==> config.mk <==
export PLATFORM = ihp-sg13g2
export DESIGN_NAME = ptc_lock_ctrl_flat
export DESIGN_NICKNAME = d
export VERILOG_FILES = /design/src/rtl/ptc_lock_ctrl_pkg.sv /design/src/rtl/ptc_lock_ctrl_if.sv /design/src/rtl/ptc_settle_timer.sv /design/src/rtl/ptc_lock_ctrl.sv /design/src/flat_wrapper.sv
export SDC_FILE = /design/constraint.sdc
export NUM_CORES = 1
export LEC_CHECK = 0
export BUFFER_PORTS_ARGS = -buffer_cell sg13g2_buf_2
export CAP_MARGIN = 0
export CORE_UTILIZATION = 25
export DETAILED_ROUTE_END_ITERATION = 10
export PLACE_DENSITY_LB_ADDON = 0.15
export SYNTH_ARGS = -nofsm -noshare
export SYNTH_HDL_FRONTEND = slang
export SYNTH_SLANG_ARGS = --single-unit
==> constraint.sdc <==
create_clock -name CLK_exit -period 1.4 [get_ports CLK_exit]
set_input_delay 0.07 -clock CLK_exit [delete_from_list [all_inputs] [get_ports CLK_exit]]
set_output_delay 0.07 -clock CLK_exit [all_outputs]
set_load 0.05 [all_outputs]
==> src/rtl/ptc_lock_ctrl_pkg.sv <==
// Shared types and default parameters for the FMDLL phase-tracking lock controller.
package ptc_pkg;
  typedef enum logic [1:0] {
    IDLE   = 2'd0,
    SEARCH = 2'd1,
    TRACK  = 2'd2,
    HOLD   = 2'd3
  } ptc_state_e;

  localparam int PTC_WIDTH      = 10;
  localparam int PTC_SETTLE     = 4;
  localparam int PTC_LOSS_LIMIT = 4;
endpackage

==> src/rtl/ptc_lock_ctrl_if.sv <==
// Phase-detector / delay-line side of the lock controller.
interface ptc_lock_ctrl_if
  import ptc_pkg::*;
#(
  parameter int WIDTH = PTC_WIDTH
);
  logic             start;
  logic             track_en;
  logic             comp;
  logic [WIDTH-1:0] code;
  logic             pd_rst;
  logic             busy;
  logic             locked;
  logic             done;
  logic             relock;

  modport master (output start, track_en, comp,
                  input  code, pd_rst, busy, locked, done, relock);
  modport slave  (input  start, track_en, comp,
                  output code, pd_rst, busy, locked, done, relock);
endinterface

==> src/rtl/ptc_settle_timer.sv <==
// Modulo-SETTLE trial timer; parked at cycle 0 whenever the loop is not running.
module ptc_settle_timer
  import ptc_pkg::*;
#(
  parameter int SETTLE = PTC_SETTLE
) (
  input  logic clk,
  input  logic rst_n,
  input  logic run,
  output logic trial_start,
  output logic trial_end
);
  localparam int CW = $clog2(SETTLE);

  logic [CW-1:0] cnt;

  always_ff @(posedge clk or negedge rst_n) begin
    if (!rst_n)                                cnt <= '0;
    else if (!run || cnt == CW'(SETTLE - 1))   cnt <= '0;
    else                                       cnt <= cnt + 1'b1;
  end

  assign trial_start = run && (cnt == '0);
  assign trial_end   = run && (cnt == CW'(SETTLE - 1));
endmodule

==> src/rtl/ptc_lock_ctrl.sv <==
// SAR search plus +/-1 tracking lock controller with loss-of-lock re-search.
module ptc_lock_ctrl
  import ptc_pkg::*;
#(
  parameter int WIDTH      = PTC_WIDTH,
  parameter int SETTLE     = PTC_SETTLE,
  parameter int LOSS_LIMIT = PTC_LOSS_LIMIT
) (
  input  logic             CLK_exit,
  input  logic             rst_n,
  ptc_lock_ctrl_if.slave   bus
);
  localparam int BW = $clog2(WIDTH);
  localparam int RW = $clog2(LOSS_LIMIT + 1);
  localparam logic [WIDTH-1:0] MID = WIDTH'(1) << (WIDTH - 1);

  ptc_state_e       state;
  logic [WIDTH-1:0] code_q;
  logic             pd_rst_q, busy_q, locked_q, done_q, relock_q;
  logic [BW-1:0]    bit_idx;
  logic [RW-1:0]    run;
  logic             dir;
  logic             start_q;
  logic             trial_start, trial_end;

  ptc_settle_timer #(.SETTLE(SETTLE)) u_timer (
    .clk         (CLK_exit),
    .rst_n       (rst_n),
    .run         (state == SEARCH || state == TRACK),
    .trial_start (trial_start),
    .trial_end   (trial_end)
  );

  // SAR: decide the current bit, then trial the next lower one (none after bit 0).
  logic [WIDTH-1:0] sar_mask, code_sar, code_step;
  logic [RW-1:0]    run_nxt;
  logic             loss;

  assign sar_mask  = WIDTH'(1) << bit_idx;
  assign code_sar  = (bus.comp ? code_q : (code_q & ~sar_mask)) | (sar_mask >> 1);
  assign code_step = bus.comp ? ((&code_q)      ? code_q : code_q + 1'b1)
                              : ((code_q == '0) ? code_q : code_q - 1'b1);
  // A saturated step still counts toward the run in its direction.
  assign run_nxt   = (run == '0 || dir == bus.comp) ? run + 1'b1 : RW'(1);
  assign loss      = (run_nxt == RW'(LOSS_LIMIT));

  always_ff @(posedge CLK_exit or negedge rst_n) begin
    if (!rst_n) begin
      state    <= IDLE;
      code_q   <= '0;
      pd_rst_q <= 1'b1;
      busy_q   <= 1'b0;
      locked_q <= 1'b0;
      done_q   <= 1'b0;
      relock_q <= 1'b0;
      bit_idx  <= '0;
      run      <= '0;
      dir      <= 1'b0;
      start_q  <= 1'b0;
    end else begin
      start_q  <= bus.start;
      done_q   <= 1'b0;
      relock_q <= 1'b0;
      case (state)
        IDLE, HOLD: begin
          pd_rst_q <= 1'b1;
          if (start_q) begin
            state    <= SEARCH;
            code_q   <= MID;
            bit_idx  <= BW'(WIDTH - 1);
            busy_q   <= 1'b1;
            locked_q <= 1'b0;
            run      <= '0;
          end
        end
        SEARCH: begin
          if (trial_end) begin
            pd_rst_q <= 1'b1;
            code_q   <= code_sar;
            if (bit_idx == '0) begin
              done_q   <= 1'b1;
              locked_q <= 1'b1;
              busy_q   <= 1'b0;
              run      <= '0;
              state    <= bus.track_en ? TRACK : HOLD;
            end else begin
              bit_idx <= bit_idx - 1'b1;
            end
          end else if (trial_start) begin
            pd_rst_q <= 1'b0;
          end
        end
        TRACK: begin
          if (trial_end) begin
            pd_rst_q <= 1'b1;
            if (loss || start_q) begin
              relock_q <= loss;
              locked_q <= 1'b0;
              state    <= SEARCH;
              code_q   <= MID;
              bit_idx  <= BW'(WIDTH - 1);
              busy_q   <= 1'b1;
              run      <= '0;
            end else if (!bus.track_en) begin
              state <= HOLD;
              run   <= '0;
            end else begin
              code_q <= code_step;
              run    <= run_nxt;
              dir    <= bus.comp;
            end
          end else if (trial_start) begin
            pd_rst_q <= 1'b0;
          end
        end
        default: state <= IDLE;
      endcase
    end
  end

  assign bus.code   = code_q;
  assign bus.pd_rst = pd_rst_q;
  assign bus.busy   = busy_q;
  assign bus.locked = locked_q;
  assign bus.done   = done_q;
  assign bus.relock = relock_q;
endmodule
==> src/flat_wrapper.sv <==
// flat-port wrapper written by rule: the top's interface ports become plain ports
module ptc_lock_ctrl_flat import ptc_pkg::*;
#(
  parameter int WIDTH      = PTC_WIDTH,
  parameter int SETTLE     = PTC_SETTLE,
  parameter int LOSS_LIMIT = PTC_LOSS_LIMIT
)
  (CLK_exit, rst_n, bus_start, bus_track_en, bus_comp, bus_code, bus_pd_rst, bus_busy, bus_locked, bus_done, bus_relock);
  ptc_lock_ctrl_if #(.WIDTH(WIDTH)) bus_i ();
  input  logic CLK_exit;
  input  logic rst_n;
  input wire logic [$bits(bus_i.start)-1:0] bus_start;
  input wire logic [$bits(bus_i.track_en)-1:0] bus_track_en;
  input wire logic [$bits(bus_i.comp)-1:0] bus_comp;
  output wire logic [$bits(bus_i.code)-1:0] bus_code;
  output wire logic [$bits(bus_i.pd_rst)-1:0] bus_pd_rst;
  output wire logic [$bits(bus_i.busy)-1:0] bus_busy;
  output wire logic [$bits(bus_i.locked)-1:0] bus_locked;
  output wire logic [$bits(bus_i.done)-1:0] bus_done;
  output wire logic [$bits(bus_i.relock)-1:0] bus_relock;
  assign bus_i.start = bus_start;
  assign bus_i.track_en = bus_track_en;
  assign bus_i.comp = bus_comp;
  assign bus_code = bus_i.code;
  assign bus_pd_rst = bus_i.pd_rst;
  assign bus_busy = bus_i.busy;
  assign bus_locked = bus_i.locked;
  assign bus_done = bus_i.done;
  assign bus_relock = bus_i.relock;
  ptc_lock_ctrl #(.WIDTH(WIDTH), .SETTLE(SETTLE), .LOSS_LIMIT(LOSS_LIMIT)) u_core (.CLK_exit(CLK_exit), .rst_n(rst_n), .bus(bus_i));
endmodule
==> ihp-sg13g2_excerpts/config.mk <==
# From ihp-sg13g2/config.mk (excerpt)
# The design's config.mk overrides what is set with ?=.
export DONT_USE_CELLS += \
sg13g2_lgcp_1 \
sg13g2_sighold \
sg13g2_slgcp_1 \
sg13g2_dfrbp_2
export MIN_ROUTING_LAYER    ?= Metal2
export MAX_ROUTING_LAYER    ?= Metal5
==> ihp-sg13g2_excerpts/tech.lef <==
# From ihp-sg13g2/lef/sg13g2_tech.lef (excerpt)
LAYER Metal1
  TYPE ROUTING ;
  DIRECTION HORIZONTAL ;
  PITCH 0.42 ;
  WIDTH 0.16 ;
END Metal1
LAYER Metal2
  TYPE ROUTING ;
  DIRECTION VERTICAL ;
  PITCH 0.48 ;
  WIDTH 0.20 ;
END Metal2
LAYER Metal3
  TYPE ROUTING ;
  DIRECTION HORIZONTAL ;
  PITCH 0.42 ;
  WIDTH 0.20 ;
END Metal3
LAYER Metal4
  TYPE ROUTING ;
  DIRECTION VERTICAL ;
  PITCH 0.48 ;
  WIDTH 0.20 ;
END Metal4
LAYER Metal5
  TYPE ROUTING ;
  DIRECTION HORIZONTAL ;
  PITCH 0.42 ;
  WIDTH 0.20 ;
END Metal5
# From ihp-sg13g2/lef/sg13g2_stdcell.lef (excerpt)
SITE CoreSite
  CLASS CORE ;
  SIZE 0.48 BY 3.78 ;
END CoreSite
==> ihp-sg13g2_excerpts/setRC.tcl <==
# From ihp-sg13g2/setRC.tcl (excerpt)
# kohm/um and pF/um, for estimates until the routed wires are extracted.
set_layer_rc -layer Metal2 -resistance 2.53519E-03 -capacitance 1.69121E-04
set_layer_rc -layer Metal3 -resistance 1.54329E-03 -capacitance 1.82832E-04
set_layer_rc -layer Metal4 -resistance 6.31424E-04 -capacitance 1.66454E-04
set_layer_rc -layer Metal5 -resistance 6.84051E-04 -capacitance 8.57431E-05
set_wire_rc -signal -resistance 2.07259E-03 -capacitance 1.73072E-04
set_wire_rc -clock -resistance 2.48603E-03 -capacitance 1.44812E-04
==> ihp-sg13g2_excerpts/cells.lib <==
/* Excerpt of the cell library that the flow read, with its values unchanged. It holds, for a
   selection of cell families, the type with the most instances after synthesis (run 1). Some cells
   of the worst setup path after synthesis (run 1) are included. Some of that path's arcs have their
   delay table, with only the index points near the path's slews and loads. Where several tables fit
   an arc's edges, the slowest sets its delay; tables that set no delay on this path are left out.
   Other cells, attributes and tables are omitted. */
/* ihp-sg13g2/lib/sg13g2_stdcell_typ_1p20V_25C.lib */
library (sg13g2_stdcell_typ_1p20V_25C) {
  delay_model : table_lookup;
  capacitive_load_unit (1,pf);
  leakage_power_unit : "1pW";
  time_unit : "1ns";
  voltage_unit : "1V";
  input_threshold_pct_fall : 50;
  input_threshold_pct_rise : 50;
  nom_temperature : 25;
  nom_voltage : 1.2;
  output_threshold_pct_fall : 50;
  output_threshold_pct_rise : 50;
  slew_lower_threshold_pct_fall : 20;
  slew_lower_threshold_pct_rise : 20;
  slew_upper_threshold_pct_fall : 80;
  slew_upper_threshold_pct_rise : 80;
  operating_conditions (sg13g2_stdcell_typ_1p20V_25C) {
    process : 1;
    temperature : 25;
    voltage : 1.2;
  }
  lu_table_template (TIMING_DELAY_7x7ds1) {
    variable_1 : input_net_transition;
    variable_2 : total_output_net_capacitance;
  }
  cell (sg13g2_a21oi_1) {
    area : 9.072;
    cell_leakage_power : 114.477;
    pin (Y) {
      direction : "output";
      function : "!((A1*A2)+B1)";
    }
    pin (A1) {
      direction : "input";
      capacitance : 0.00301392;
      rise_capacitance : 0.00298592;
      fall_capacitance : 0.00304192;
    }
    pin (A2) {
      direction : "input";
      capacitance : 0.00304949;
      rise_capacitance : 0.00309582;
      fall_capacitance : 0.00300316;
    }
    pin (B1) {
      direction : "input";
      capacitance : 0.00287829;
      rise_capacitance : 0.0029488;
      fall_capacitance : 0.00280779;
    }
  }
  cell (sg13g2_a22oi_1) {
    area : 10.8486;
    pin (Y) {
      direction : "output";
      function : "!((A1*A2)+(B1*B2))";
      timing () {
        related_pin : "A2";
        timing_sense : negative_unate;
        timing_type : combinational;
        when : "(A1 * B1)";
        cell_fall (TIMING_DELAY_7x7ds1) {
          index_1 ("0.0966, 0.174, 0.3294");
          index_2 ("0.001, 0.0234");
          values ( \
            "0.0785711, 0.180684", \
            "0.0991092, 0.213344", \
            "0.128457, 0.267354" \
          );
        }
      }
    }
    pin (A1) {
      direction : "input";
      capacitance : 0.00310361;
      rise_capacitance : 0.00308057;
      fall_capacitance : 0.00312665;
    }
    pin (A2) {
      direction : "input";
      capacitance : 0.00309569;
      rise_capacitance : 0.00314706;
      fall_capacitance : 0.00304433;
    }
    pin (B1) {
      direction : "input";
      capacitance : 0.00303787;
      rise_capacitance : 0.00317505;
      fall_capacitance : 0.0029007;
    }
    pin (B2) {
      direction : "input";
      capacitance : 0.00301539;
      rise_capacitance : 0.00307879;
      fall_capacitance : 0.002952;
    }
  }
  cell (sg13g2_buf_1) {
    area : 7.2576;
    pin (X) {
      direction : "output";
      function : "A";
      timing () {
        related_pin : "A";
        timing_sense : positive_unate;
        timing_type : combinational;
        cell_rise (TIMING_DELAY_7x7ds1) {
          index_1 ("0.0186, 0.0966");
          index_2 ("0.0234, 0.039, 0.0648");
          values ( \
            "0.115315, 0.158891, 0.230819", \
            "0.149228, 0.192875, 0.26469" \
          );
        }
      }
    }
    pin (A) {
      direction : "input";
      capacitance : 0.00226339;
      rise_capacitance : 0.00229273;
      fall_capacitance : 0.00223405;
    }
  }
  cell (sg13g2_dfrbpq_1) {
    area : 48.9888;
    cell_leakage_power : 510.516;
    pin (Q) {
      direction : "output";
      function : "IQ";
    }
    pin (CLK) {
      direction : "input";
      capacitance : 0.00276968;
      rise_capacitance : 0.00296935;
      fall_capacitance : 0.00253673;
    }
    pin (D) {
      direction : "input";
      capacitance : 0.00141962;
      rise_capacitance : 0.00140953;
      fall_capacitance : 0.00142972;
    }
    pin (RESET_B) {
      direction : "input";
      capacitance : 0.00508666;
      rise_capacitance : 0.00509659;
      fall_capacitance : 0.00507838;
    }
    ff (IQ,IQN) {
      clear : "RESET_B'";
      clocked_on : "CLK";
      next_state : "D";
    }
  }
  cell (sg13g2_nand4_1) {
    area : 10.8864;
    pin (Y) {
      direction : "output";
      function : "!(A*B*C*D)";
      timing () {
        related_pin : "C";
        timing_sense : negative_unate;
        timing_type : combinational;
        cell_fall (TIMING_DELAY_7x7ds1) {
          index_1 ("0.0186, 0.0966, 0.174");
          index_2 ("0.001, 0.0234");
          values ( \
            "0.0791897, 0.257114", \
            "0.10484, 0.287102", \
            "0.122763, 0.31317" \
          );
        }
      }
    }
    pin (A) {
      direction : "input";
      capacitance : 0.00287103;
      rise_capacitance : 0.00290247;
      fall_capacitance : 0.00283958;
    }
    pin (B) {
      direction : "input";
      capacitance : 0.00301034;
      rise_capacitance : 0.00310698;
      fall_capacitance : 0.00291369;
    }
    pin (C) {
      direction : "input";
      capacitance : 0.00302907;
      rise_capacitance : 0.00313842;
      fall_capacitance : 0.00291972;
    }
    pin (D) {
      direction : "input";
      capacitance : 0.00299934;
      rise_capacitance : 0.00312127;
      fall_capacitance : 0.00287742;
    }
  }
  cell (sg13g2_o21ai_1) {
    area : 9.072;
    cell_leakage_power : 126.64;
    pin (Y) {
      direction : "output";
      function : "!((A1+A2)*B1)";
    }
    pin (A1) {
      direction : "input";
      capacitance : 0.00337155;
      rise_capacitance : 0.00346418;
      fall_capacitance : 0.00327892;
    }
    pin (A2) {
      direction : "input";
      capacitance : 0.0033406;
      rise_capacitance : 0.00352754;
      fall_capacitance : 0.00315366;
    }
    pin (B1) {
      direction : "input";
      capacitance : 0.00320963;
      rise_capacitance : 0.00329962;
      fall_capacitance : 0.00311964;
    }
  }
  cell (sg13g2_or3_1) {
    area : 12.7008;
    pin (X) {
      direction : "output";
      function : "(A+B+C)";
      timing () {
        related_pin : "B";
        timing_sense : positive_unate;
        timing_type : combinational;
        cell_fall (TIMING_DELAY_7x7ds1) {
          index_1 ("0.0966, 0.174, 0.3294");
          index_2 ("0.001, 0.0234, 0.039");
          values ( \
            "0.156272, 0.231527, 0.269774", \
            "0.177169, 0.254006, 0.292505", \
            "0.209146, 0.28931, 0.328312" \
          );
        }
      }
    }
    pin (A) {
      direction : "input";
      capacitance : 0.00259423;
      rise_capacitance : 0.00260481;
      fall_capacitance : 0.00258366;
    }
    pin (B) {
      direction : "input";
      capacitance : 0.00252763;
      rise_capacitance : 0.00256438;
      fall_capacitance : 0.00249088;
    }
    pin (C) {
      direction : "input";
      capacitance : 0.00240308;
      rise_capacitance : 0.00249939;
      fall_capacitance : 0.00230678;
    }
  }
}
* Use of the excerpt's cells after synthesis (run 1) *
cells by type
  cell                           number  area of all instances (um^2)
  o21ai_1                        29      263.1
  dfrbpq_1                       28      1371.7
  a21oi_1                        22      199.6
  a22oi_1                        13      141.0
  buf_1                          5       36.3
  nand4_1                        4       43.5
  or3_1                          1       12.7
  types not in the excerpt (26)  158     1647.5
  total                          260     3715.4

* Cell delays on the worst setup path before layout (run 1) *
No wires, ideal clock.

start of the path
  path type = register to register
  launch clock arrival = 0.0000 ns

arc by arc
  cell      timing arc  edge in and out  input transition (ns)  fanout  load capacitance (pF)  cell delay (ns)
  dfrbpq_1  CLK->Q      rise->rise       0.0000                 2       0.0587                 0.3107
  buf_8     A->X        rise->rise       0.2446                 9       0.0262                 0.1450
  nand4_1   C->Y        rise->fall       0.0369                 3       0.0080                 0.1416
  or3_1     B->X        fall->fall       0.1594                 3       0.0083                 0.1982
  nand3_1   B->Y        fall->rise       0.0516                 1       0.0023                 0.0452
  buf_1     A->X        rise->rise       0.0477                 9       0.0275                 0.1394
  a22oi_1   A2->Y       rise->fall       0.1203                 1       0.0026                 0.0923
  a21o_1    B1->X       fall->fall       0.0530                 1       0.0014                 0.1057

end of the path
  data arrival time = 1.1780 ns
  data required time = 1.2802 ns
  slack = 0.1023 ns

==> impl_metrics.json, run 1 <==
{
  "p_seq_share_pct": 44.2,
  "synth-compound-area-share_pct": 20.2,
  "netSwitchingFraction_pct": 40.7,
  "antennaDiodeCount": 0,
  "drt_first_pass_iters": 4,
  "drt_iter0_markers": 109,
  "worstSetupPathType": "flop to flop",
  "ir_worst_vdd_mv": 6.74,
  "fin_util_pct": 28.7,
  "metal3_length_mm": 4.13,
  "numPortBuffers": 19,
  "tns_ns": 0,
  "clk_path_buf_depth": 2,
  "cts_root_buf": "buf_4",
  "wire_per_inst_um": 28.8,
  "synth_simple_gate_area_share_pct": 29.0,
  "slew_violations": 0,
  "rsz0062_at_grt": "no",
  "wl_metal4_um": 302,
  "netlist_area_um2": 3720,
  "clock_skew_ns": 0.00752,
  "p_per_area_nw_per_um2": 905,
  "ys_top_cells_by_area": "dfrbpq_1, o21ai_1, a21oi_1",
  "status": "finished, final reports clean",
  "clock-sinks": 28,
  "synth_ff_type": "dfrbpq_1",
  "route.layer.metal2.wl_mm": 4.50,
  "clk_latency_ns": 0.21,
  "fanout_violations": 0,
  "final_net_count": 317,
  "place.gp.congestion": 0.455,
  "numCtsBuffers": 5,
  "synth_top_area_share_pct": 36.9,
  "cp-end-kind": "flop",
  "yosysMostFrequentCell": "o21ai_1",
  "hp-class": "input port to flop",
  "finalSetupViolCount": 0,
  "design_power_total_uw": 3690,
  "hold_violations": 0,
  "grt_pass1_wl_mm": 14.2,
  "start_util_pct": 26.1,
  "max_slew_margin_pct": 88.2,
  "crit_path_start_kind": "flop",
  "ioPinCount": 20,
  "wirelength_mm": 8.93,
  "cts_tree": "done",
  "netlist_top_cells_count": "o21ai_1, dfrbpq_1, a21oi_1, nor3_1, nor2_1",
  "via_count": 2066,
  "combPwrFrac_pct": 47.0,
  "synthMuxAreaShare_pct": 3.56,
  "ant_nets": 0,
  "die_h_um": 157,
  "grt_antenna_before_repair": 0,
  "ys_warn_count": 1,
  "die_area_um2": 24600,
  "clockPowerShare_pct": 8.8,
  "grt_max_degree": 9,
  "track_usage_pct": 5.10,
  "highest_layer": "Metal4",
  "clock.fmax_mhz": 782,
  "grt-ovfl-total": 0,
  "ys_seq_area_share_pct": 36.9,
  "fillCellCount": 1015,
  "timing.final.crit_share_pct": 91.4,
  "area_growth_pct": 9.81,
  "worstPathRequired_ns": 1.48,
  "first_global_vias": 2126,
  "avgSynthCellArea_um2": 14.3,
  "synth_nets": 265,
  "power.leakage_uw": 0.640,
  "synthXorXnorAreaFrac_pct": 1.95,
  "synth_cell_type_count": 33,
  "via_per_inst": 6.66,
  "n_tap_cell": 0,
  "cts.clk_slew.worst_paths_ns": 0.06,
  "synth_seq_cells": 28,
  "synth_comb_area_leader": "simple AND/OR/NAND/NOR gates",
  "drc": 0,
  "yosysTopAreaCell": "dfrbpq_1",
  "worst_slew_pin_slew_ns": 0.296,
  "h-tree-depth": 2,
  "critPathMaxFanout": 6,
  "place_hpwl_mm": 6.92,
  "post-route-min-period_ns": 1.28,
  "cp.arrival_ns": 1.36,
  "drive_gt1_share_pct": 11.9,
  "coreArea_um2": 14200,
  "intPower_uw": 2190,
  "fp-row-count": 31,
  "synthCells": 260,
  "die_w_um": 157,
  "switching_power_uw": 1500,
  "cap_viol_max_count": 0
}
[worst max-delay path: stages (launching register included)]
cell,delay [ns]
dfrbpq_1,0.26
nand4_1,0.22
or3_1,0.22
and3_1,0.17
nor2_2,0.18
o21ai_1,0.11
[cells by family after synthesis]
kind of cell           after synthesis
AND/OR/NAND/NOR                    114
AO/OA/AOI/OAI                       75
buffers and inverters               31
flip-flops                          28
multiplexers                         7
XOR/XNOR                             5
[registers in the layout, indices dropped and copies added, names as in the netlist, 2 cells and up]
register and flops:
u_core.bit_idx 4, u_core.bus.code 10, u_core.run 3, u_core.state 2, u_core.u_timer.cnt 2
[stage by stage]
step | cell area [um^2] | hold WS, ns | setup WS, ns | instances
floorplan | 3720 | 0.102 | 0.102 | 260
global placement | 3960 | 0.161 | 0.0697 | 302
detailed placement | 3960 | 0.164 | 0.0868 | 302
CTS | 4050 | 0.0777 | 0.0713 | 308
global route | 4080 | 0.0716 | 0.0123 | 310
finish | 4080 | 0.0833 | 0.120 | 310
[routing by layer]
| layer | track usage [%] | vias to the layer above |
|---|---|---|
| Metal1 | - | 1067 |
| Metal2 | 12.4 | 947 |
| Metal3 | 8.42 | 52 |
| Metal4 | 0 | 0 |
| Metal5 | 0 | - |
[worst paths after layout]
| kind | startpoint | end | slack, ns | depth (start not counted) |
|---|---|---|---|---|
| min | bus_comp | u_core.dir$_DFFE_PN0P_ | 0.08 | 2 |
| min reg2reg | u_core.run[2]$_DFFE_PN0P_ | u_core.run[2]$_DFFE_PN0P_ | 0.28 | 1 |
| max in group asynchronous | rst_n | u_core.bus.code[5]$_DFFE_PN0P_ | 0.99 | 2 |
| max reg2reg | u_core.bus.code[5]$_DFFE_PN0P_ | u_core.bus.code[3]$_DFFE_PN0P_ | 0.12 | 5 |
| min in group asynchronous | rst_n | u_core.run[1]$_DFFE_PN0P_ | 0.09 | 1 |
| max | u_core.bus.code[5]$_DFFE_PN0P_ | u_core.bus.code[3]$_DFFE_PN0P_ | 0.12 | 5 |
[what timing repair did]
action / CTS / global route
setup endpoints to repair: 0 / 12
gates resized for setup: 0 / 2
setup buffers: 0 / 2
hold buffers: 1 / 0
endpoints found under the hold margin: 1 / 0
[power groups by stage]
| stage | sequential, uW | clock (uW) | combinational, uW |
|---|---|---|---|
| 6_report | 1630 | 324 | 1740 |
| 5_1_grt | 1670 | 369 | 1930 |
| 4_1_cts | 1630 | 333 | 1720 |
| 3_5_place_dp | 1650 | 0 | 1710 |
| 3_3_place_gp | 1650 | 0 | 1740 |
| 2_1_floorplan | 1820 | 0 | 1100 |
[area by class of cell]
cell class,count,area (um^2),area share (%)
Timing Repair Buffer,61,512,12.5
Inverter,15,81.6,2.00
Multi-Input combinational cell,201,2040,50.1
Sequential cell,28,1370,33.6
Clock buffer,5,72.6,1.78
[placed cells by master, fill, tap and decap left out, types with 8 or more instances in the layout]
cell type  count
nor2_1        17
a21o_1         8
buf_1         35
nor2b_1        8
and2_1         9
nand3_1       11
dfrbpq_1      28
nor4_1         8
nor3_1        22
a22oi_1       13
o21ai_1       29
nand2_1        8
buf_2         24
inv_1         15
a21oi_1       22
(Power assumes the default switching activity.)
==> run 2, diff against run 1 <==
--- a/config.mk
+++ b/config.mk
@@ -12,4 +12,5 @@
 export PLACE_DENSITY_LB_ADDON = 0.15
 export SYNTH_ARGS = -nofsm -noshare
 export SYNTH_HDL_FRONTEND = slang
+export SYNTH_HIERARCHICAL = 1
 export SYNTH_SLANG_ARGS = --single-unit
==> impl_metrics.json, run 2 <==
{
  "status": "finished, final reports clean",
  "wl_metal4_um": 112,
  "timing.final.crit_share_pct": 96.5,
  "final_net_count": 299,
  "avgSynthCellArea_um2": 14.2,
  "netlist_area_um2": 3330,
  "coreArea_um2": 13000,
  "cts_tree": "done",
  "r2r_setup_slack_ns": 0.05,
  "final_cell_mix": "buf_1, o21ai_1, dfrbpq_1",
  "placed_area_um2": 3710,
  "max_stage_delay_ns": 0.20,
  "final_cells": 292,
  "worstSetupPathType": "flop to flop",
  "ant_nets": 0,
  "cts.clk_slew.worst_paths_ns": 0.05,
  "regToRegEndpoint": "u_core/bus.code[8]$_DFFE_PN0P_",
  "wirelength_mm": 7.21,
  "critPathTopFamily": "simple AND/OR/NAND/NOR gates",
  "yosysMostFrequentCell": "o21ai_1",
  "critPathMaxFanout": 5,
  "crit_path_start_kind": "flop",
  "start_util_pct": 25.6,
  "path_cells": "xnor2_1 -> inv_1 -> and3_2 -> nand2_2 -> mux2_1 -> a221oi_1 -> nor2b_2 -> buf_2 -> a21o_1 -> o21ai_1",
  "cap_viol_max_count": 0,
  "grt_max_degree": 9,
  "cp.arrival_ns": 1.42,
  "worst_slew_pin_slew_ns": 0.247,
  "drive_gt1_share_pct": 15.4,
  "grt_antenna_before_repair": 0,
  "area_growth_pct": 15.5,
  "clk_latency_ns": 0.20,
  "synth_comb_area_leader": "simple AND/OR/NAND/NOR gates",
  "synth_nets": 239,
  "largest_reg_flops": 10,
  "metal3_length_mm": 3.44,
  "die_w_um": 150,
  "wire_per_inst_um": 24.7,
  "slowest_stage": "dfrbpq_2",
  "timing.rr.start": "u_core/state[1]$_DFFE_PN0P_",
  "worstPathRequired_ns": 1.47,
  "numCtsBuffers": 5,
  "post-route-min-period_ns": 1.35,
  "ir_worst_vdd_mv": 7.16,
  "via_count": 1836,
  "cp-end-kind": "flop",
  "power.leakage_uw": 0.580,
  "numPortBuffers": 19,
  "grt_pass1_wl_mm": 11.7,
  "synth_seq_cells": 28,
  "fp-row-count": 30,
  "clk_path_buf_depth": 2,
  "fanout_violations": 0,
  "netlist_top_cells_count": "o21ai_1, dfrbpq_1, nor2_1",
  "dp_cells": 282,
  "synth_ff_type": "dfrbpq_1",
  "grt-ovfl-total": 0,
  "drt_iter0_markers": 102,
  "track_usage_pct": 4.51,
  "finalSetupViolCount": 0,
  "synthMuxAreaShare_pct": 3.27,
  "slew_violations": 0,
  "synth_top_area_share_pct": 41.2,
  "final_cell_area_um2": 3840,
  "h-tree-depth": 2,
  "antennaDiodeCount": 0,
  "clock-sinks": 28,
  "n_tap_cell": 0,
  "max_slew_margin_pct": 90.2,
  "rr_worst_depth": 10,
  "final_common_cell": "buf_1",
  "hp-class": "input port to async pin",
  "ys_warn_count": 5,
  "yosysTopAreaCell": "dfrbpq_1",
  "die_h_um": 150,
  "p_per_area_nw_per_um2": 959,
  "synthCells": 234,
  "place.gp.congestion": 0.459,
  "drc": 0,
  "hold_violations": 0,
  "ioPinCount": 20,
  "cts_root_buf": "buf_4",
  "ys_seq_area_share_pct": 41.2,
  "route.layer.metal2.wl_mm": 3.66,
  "die_area_um2": 22600,
  "ys_top_cells_by_area": "dfrbpq_1, o21ai_1, nor2_1",
  "clock.fmax_mhz": 740,
  "synth_simple_gate_area_share_pct": 27.6,
  "design_power_total_uw": 3680,
  "first_global_vias": 1932,
  "via_per_inst": 6.29,
  "rsz0062_at_grt": "yes",
  "cp.buffers_inverters": 2,
  "drt_first_pass_iters": 4,
  "synthXorXnorAreaFrac_pct": 1.75,
  "synth_cell_type_count": 34,
  "synth-compound-area-share_pct": 20.2,
  "tns_ns": 0,
  "place_hpwl_mm": 5.63,
  "clock_skew_ns": 0.00801
}
==> run 2: cell type report <==
class	instances	area, um^2
clock buffer	5	72.6
fill	923	9170
inverter	16	87.1
multi-input combinational	179	1770
sequential	28	1370
timing repair buffer	64	539
==> run 2: worst max path at each step <==
stage	startpoint	end	slack, ns	cells after the start
after detailed placement	u_core/state[1]$_DFFE_PN0P_	u_core/bus.code[6]$_DFFE_PN0P_	-0.0003	10
after global placement	u_core/state[1]$_DFFE_PN0P_	u_core/bus.code[7]$_DFFE_PN0P_	0.06	9
after CTS	u_core/state[1]$_DFFE_PN0P_	u_core/bus.code[8]$_DFFE_PN0P_	0.01	10
final	u_core/state[1]$_DFFE_PN0P_	u_core/bus.code[8]$_DFFE_PN0P_	0.05	10
after floorplan	u_core/state[1]$_DFFE_PN0P_	u_core/bus.code[3]$_DFFE_PN0P_	0.02	11
after global routing	u_core/state[0]$_DFFE_PN0P_	u_core/bus.code[6]$_DFFE_PN0P_	-0.10	10
==> run 2: metal layers <==
layer / vias to the layer above / share of wire [%] / GRT usage, %
Metal4: 0 / 1.6 / 0
Metal5: - / 0 / 0
Metal2: 863 / 51 / 10.5
Metal1: 955 / - / -
Metal3: 18 / 48 / 7.83
==> run 2: logic make-up after synthesis <==
family,after synthesis
AOI/OAI and AO/OA,67
xor gates and xnor gates,4
buffers and inverters,27
DFF,28
muxes,6
and+or+nand+nor,102
==> run 2: timing repair <==
item,4_1_cts,5_1_grt
setup buffers,1,3
resized for setup,0,7
setup endpoints to repair,5,20
pin swaps,0,4
hold buffers,1,0
gates cloned,0,0
hold endpoints to repair,1,0
==> run 2: metrics by stage <==
stage / utilization (%) / hold slack (ns) / worst slack (ns)
floorplan: - / 0.102 / 0.0231
CTS: 29.2 / 0.100 / 0.0145
finish: 29.5 / 0.0985 / 0.0488
global placement: 28.5 / 0.169 / 0.0611
global route: 29.5 / 0.0988 / -0.101
detailed placement: 28.5 / 0.166 / -0.000333
==> run 2: power breakdown <==
part           switching, uW  internal, uW
logic                   1100           717
registers                142          1420
clock network            177           133
total                   1420          2260
==> run 3, diff against run 2 <==
==> constraint.sdc (replaced) <==
create_clock -name CLK_exit -period 1.4 [get_ports CLK_exit]
set_input_delay 0.42 -clock CLK_exit [delete_from_list [all_inputs] [get_ports CLK_exit]]
set_output_delay 0.42 -clock CLK_exit [all_outputs]
set_load 0.05 [all_outputs]
==> impl_metrics.json, run 3 (same netlist as run 2, synthesis figures left out) <==
{
  "rr_worst_depth": 11,
  "cts_hold_repair.buffers": 0,
  "drt_first_pass_iters": 4,
  "ioPinCount": 20,
  "cp.arrival_ns": 1.44,
  "grt_max_degree": 9,
  "fanout_violations": 0,
  "hold_violations": 0,
  "hold_depth": 1,
  "power.leakage_uw": 0.579,
  "antennaDiodeCount": 0,
  "clk_path_buf_depth": 2,
  "slew_violations": 0,
  "drc": 0,
  "worst_slew_pin_slew_ns": 0.266,
  "drive_gt1_share_pct": 15.8,
  "status": "finished, final reports clean",
  "drt_iter0_markers": 113,
  "ir_worst_vdd_mv": 6.47,
  "wire_per_inst_um": 23.1,
  "coreArea_um2": 13000,
  "rsz0062_at_grt": "yes",
  "wirelength_mm": 7.01,
  "hp-class": "flop to flop",
  "die_w_um": 150,
  "final_cell_mix": "buf_1, o21ai_1, dfrbpq_1",
  "numPortBuffers": 19,
  "regToRegEndpoint": "u_core/bus.code[4]$_DFFE_PN0P_",
  "max_slew_margin_pct": 89.4,
  "clock-sinks": 28,
  "cp-end-kind": "flop",
  "fin_util_pct": 30.2,
  "fillCellCount": 904,
  "grt_antenna_before_repair": 0,
  "worstSetupPathType": "flop to flop",
  "n_tap_cell": 0,
  "max_stage_delay_ns": 0.19,
  "holdPathEnd": "u_core/run[2]$_DFFE_PN0P_",
  "final_net_count": 310,
  "start_util_pct": 25.6,
  "ant_nets": 0,
  "clock_skew_ns": 0.00289,
  "critPathMaxFanout": 7,
  "fp-row-count": 30,
  "placed_area_um2": 3810,
  "grt-ovfl-total": 0,
  "crit_path_start_kind": "flop",
  "finalSetupViolCount": 0,
  "p_per_area_nw_per_um2": 951,
  "h-tree-depth": 2,
  "startpoint": "u_core/state[1]$_DFFE_PN0P_",
  "clock.fmax_mhz": 732,
  "die_h_um": 150,
  "r2r_setup_slack_ns": 0.03,
  "cts_root_buf": "buf_4",
  "place.gp.congestion": 0.458,
  "via_per_inst": 6.01,
  "grt_pass1_wl_mm": 11.1,
  "slowest_stage": "dfrbpq_2",
  "via_count": 1822,
  "place_hpwl_mm": 5.63,
  "first_global_vias": 1862,
  "post-route-min-period_ns": 1.37,
  "track_usage_pct": 4.34,
  "final_cell_area_um2": 3930,
  "numCtsBuffers": 5,
  "cap_viol_max_count": 0,
  "timing.final.crit_share_pct": 97.6,
  "cts.clk_slew.worst_paths_ns": 0.05,
  "area_growth_pct": 18.2,
  "final_common_cell": "buf_1",
  "timing.rr.start": "u_core/state[1]$_DFFE_PN0P_",
  "clk_latency_ns": 0.20,
  "path_cells": "xnor2_1 -> inv_1 -> and3_2 -> nand2_1 -> mux2_2 -> a221oi_1 -> buf_2 -> nor2b_2 -> buf_8 -> or2_1 -> o21ai_1",
  "die_area_um2": 22600,
  "hp-start": "u_core/run[2]$_DFFE_PN0P_",
  "largest_reg_flops": 10,
  "worstPathRequired_ns": 1.47,
  "cts_tree": "done"
}
==> run 3: cell types whose count changed in the layout (fill, tap and decap cells not counted) <==
cell	change
buf_1	+8
nand2_2	-1
dlygate4sd3_1	-1
buf_8	+1
buf_2	+3
nand2_1	+1
==> run 3: per-layer routing <==
layer   wire length (um)  share of wire (%)  GRT usage, %
Metal2              3650                 52          10.1
Metal4                37               0.53             0
Metal5                 0                  0             0
Metal3              3330                 47          7.53
==> run 3: how the worst max path moves through the flow <==
stage                                endpoint  slack, ns  cells past startpoint
5_1_grt        u_core/bus.code[5]$_DFFE_PN0P_      -0.06                     11
4_1_cts        u_core/bus.code[5]$_DFFE_PN0P_      0.003                     11
6_report       u_core/bus.code[4]$_DFFE_PN0P_       0.03                     11
3_3_place_gp   u_core/bus.code[9]$_DFFE_PN0P_      -0.15                      8
2_1_floorplan  u_core/bus.code[6]$_DFFE_PN0P_       0.02                      7
3_5_place_dp   u_core/bus.code[5]$_DFFE_PN0P_      -0.12                      9
==> run 3: worst max-delay path, delay by kind of cell, from the launching register on <==
kind,cells,cell delay [ns]
xor+xnor,1,0.11
mux,1,0.15
simple gates,4,0.39
buf+inv,3,0.27
flops,1,0.19
compound gates,2,0.13
==> run 3: timing repair <==
item                                    CTS  global route
gates resized for setup                   1             7
setup buffers                             1             1
pin swaps                                 1             7
endpoints found under the setup margin   13            16
==> run 3: final cells by class <==
| type | instances | area, um^2 | area share (%) |
|---|---|---|---|
| timing repair buffer | 75 | 631 | 16.1 |
| multi-input combinational | 179 | 1770 | 44.9 |
| clock buffer | 5 | 72.6 | 1.85 |
| inverter | 16 | 87.1 | 2.22 |
| sequential | 28 | 1370 | 34.9 |
==> run 3: power by group <==
part,switching [uW],internal (uW),total (uW)
registers,146,1420,1570
logic,1100,768,1870
clock network,173,133,306
total,1420,2320,3740
==> run 3: stage by stage <==
stage	power (uW)	setup slack, ns	hold WS (ns)	cells	setup TNS, ns
6_report	3740	0.0341	0.279	303	0
3_3_place_gp	3420	-0.153	0.269	296	-1.36
2_1_floorplan	2820	0.0184	0.254	234	0
3_5_place_dp	3390	-0.122	0.266	296	-1.08
5_1_grt	4020	-0.0579	0.284	303	-0.554
4_1_cts	3710	0.00301	0.280	302	0
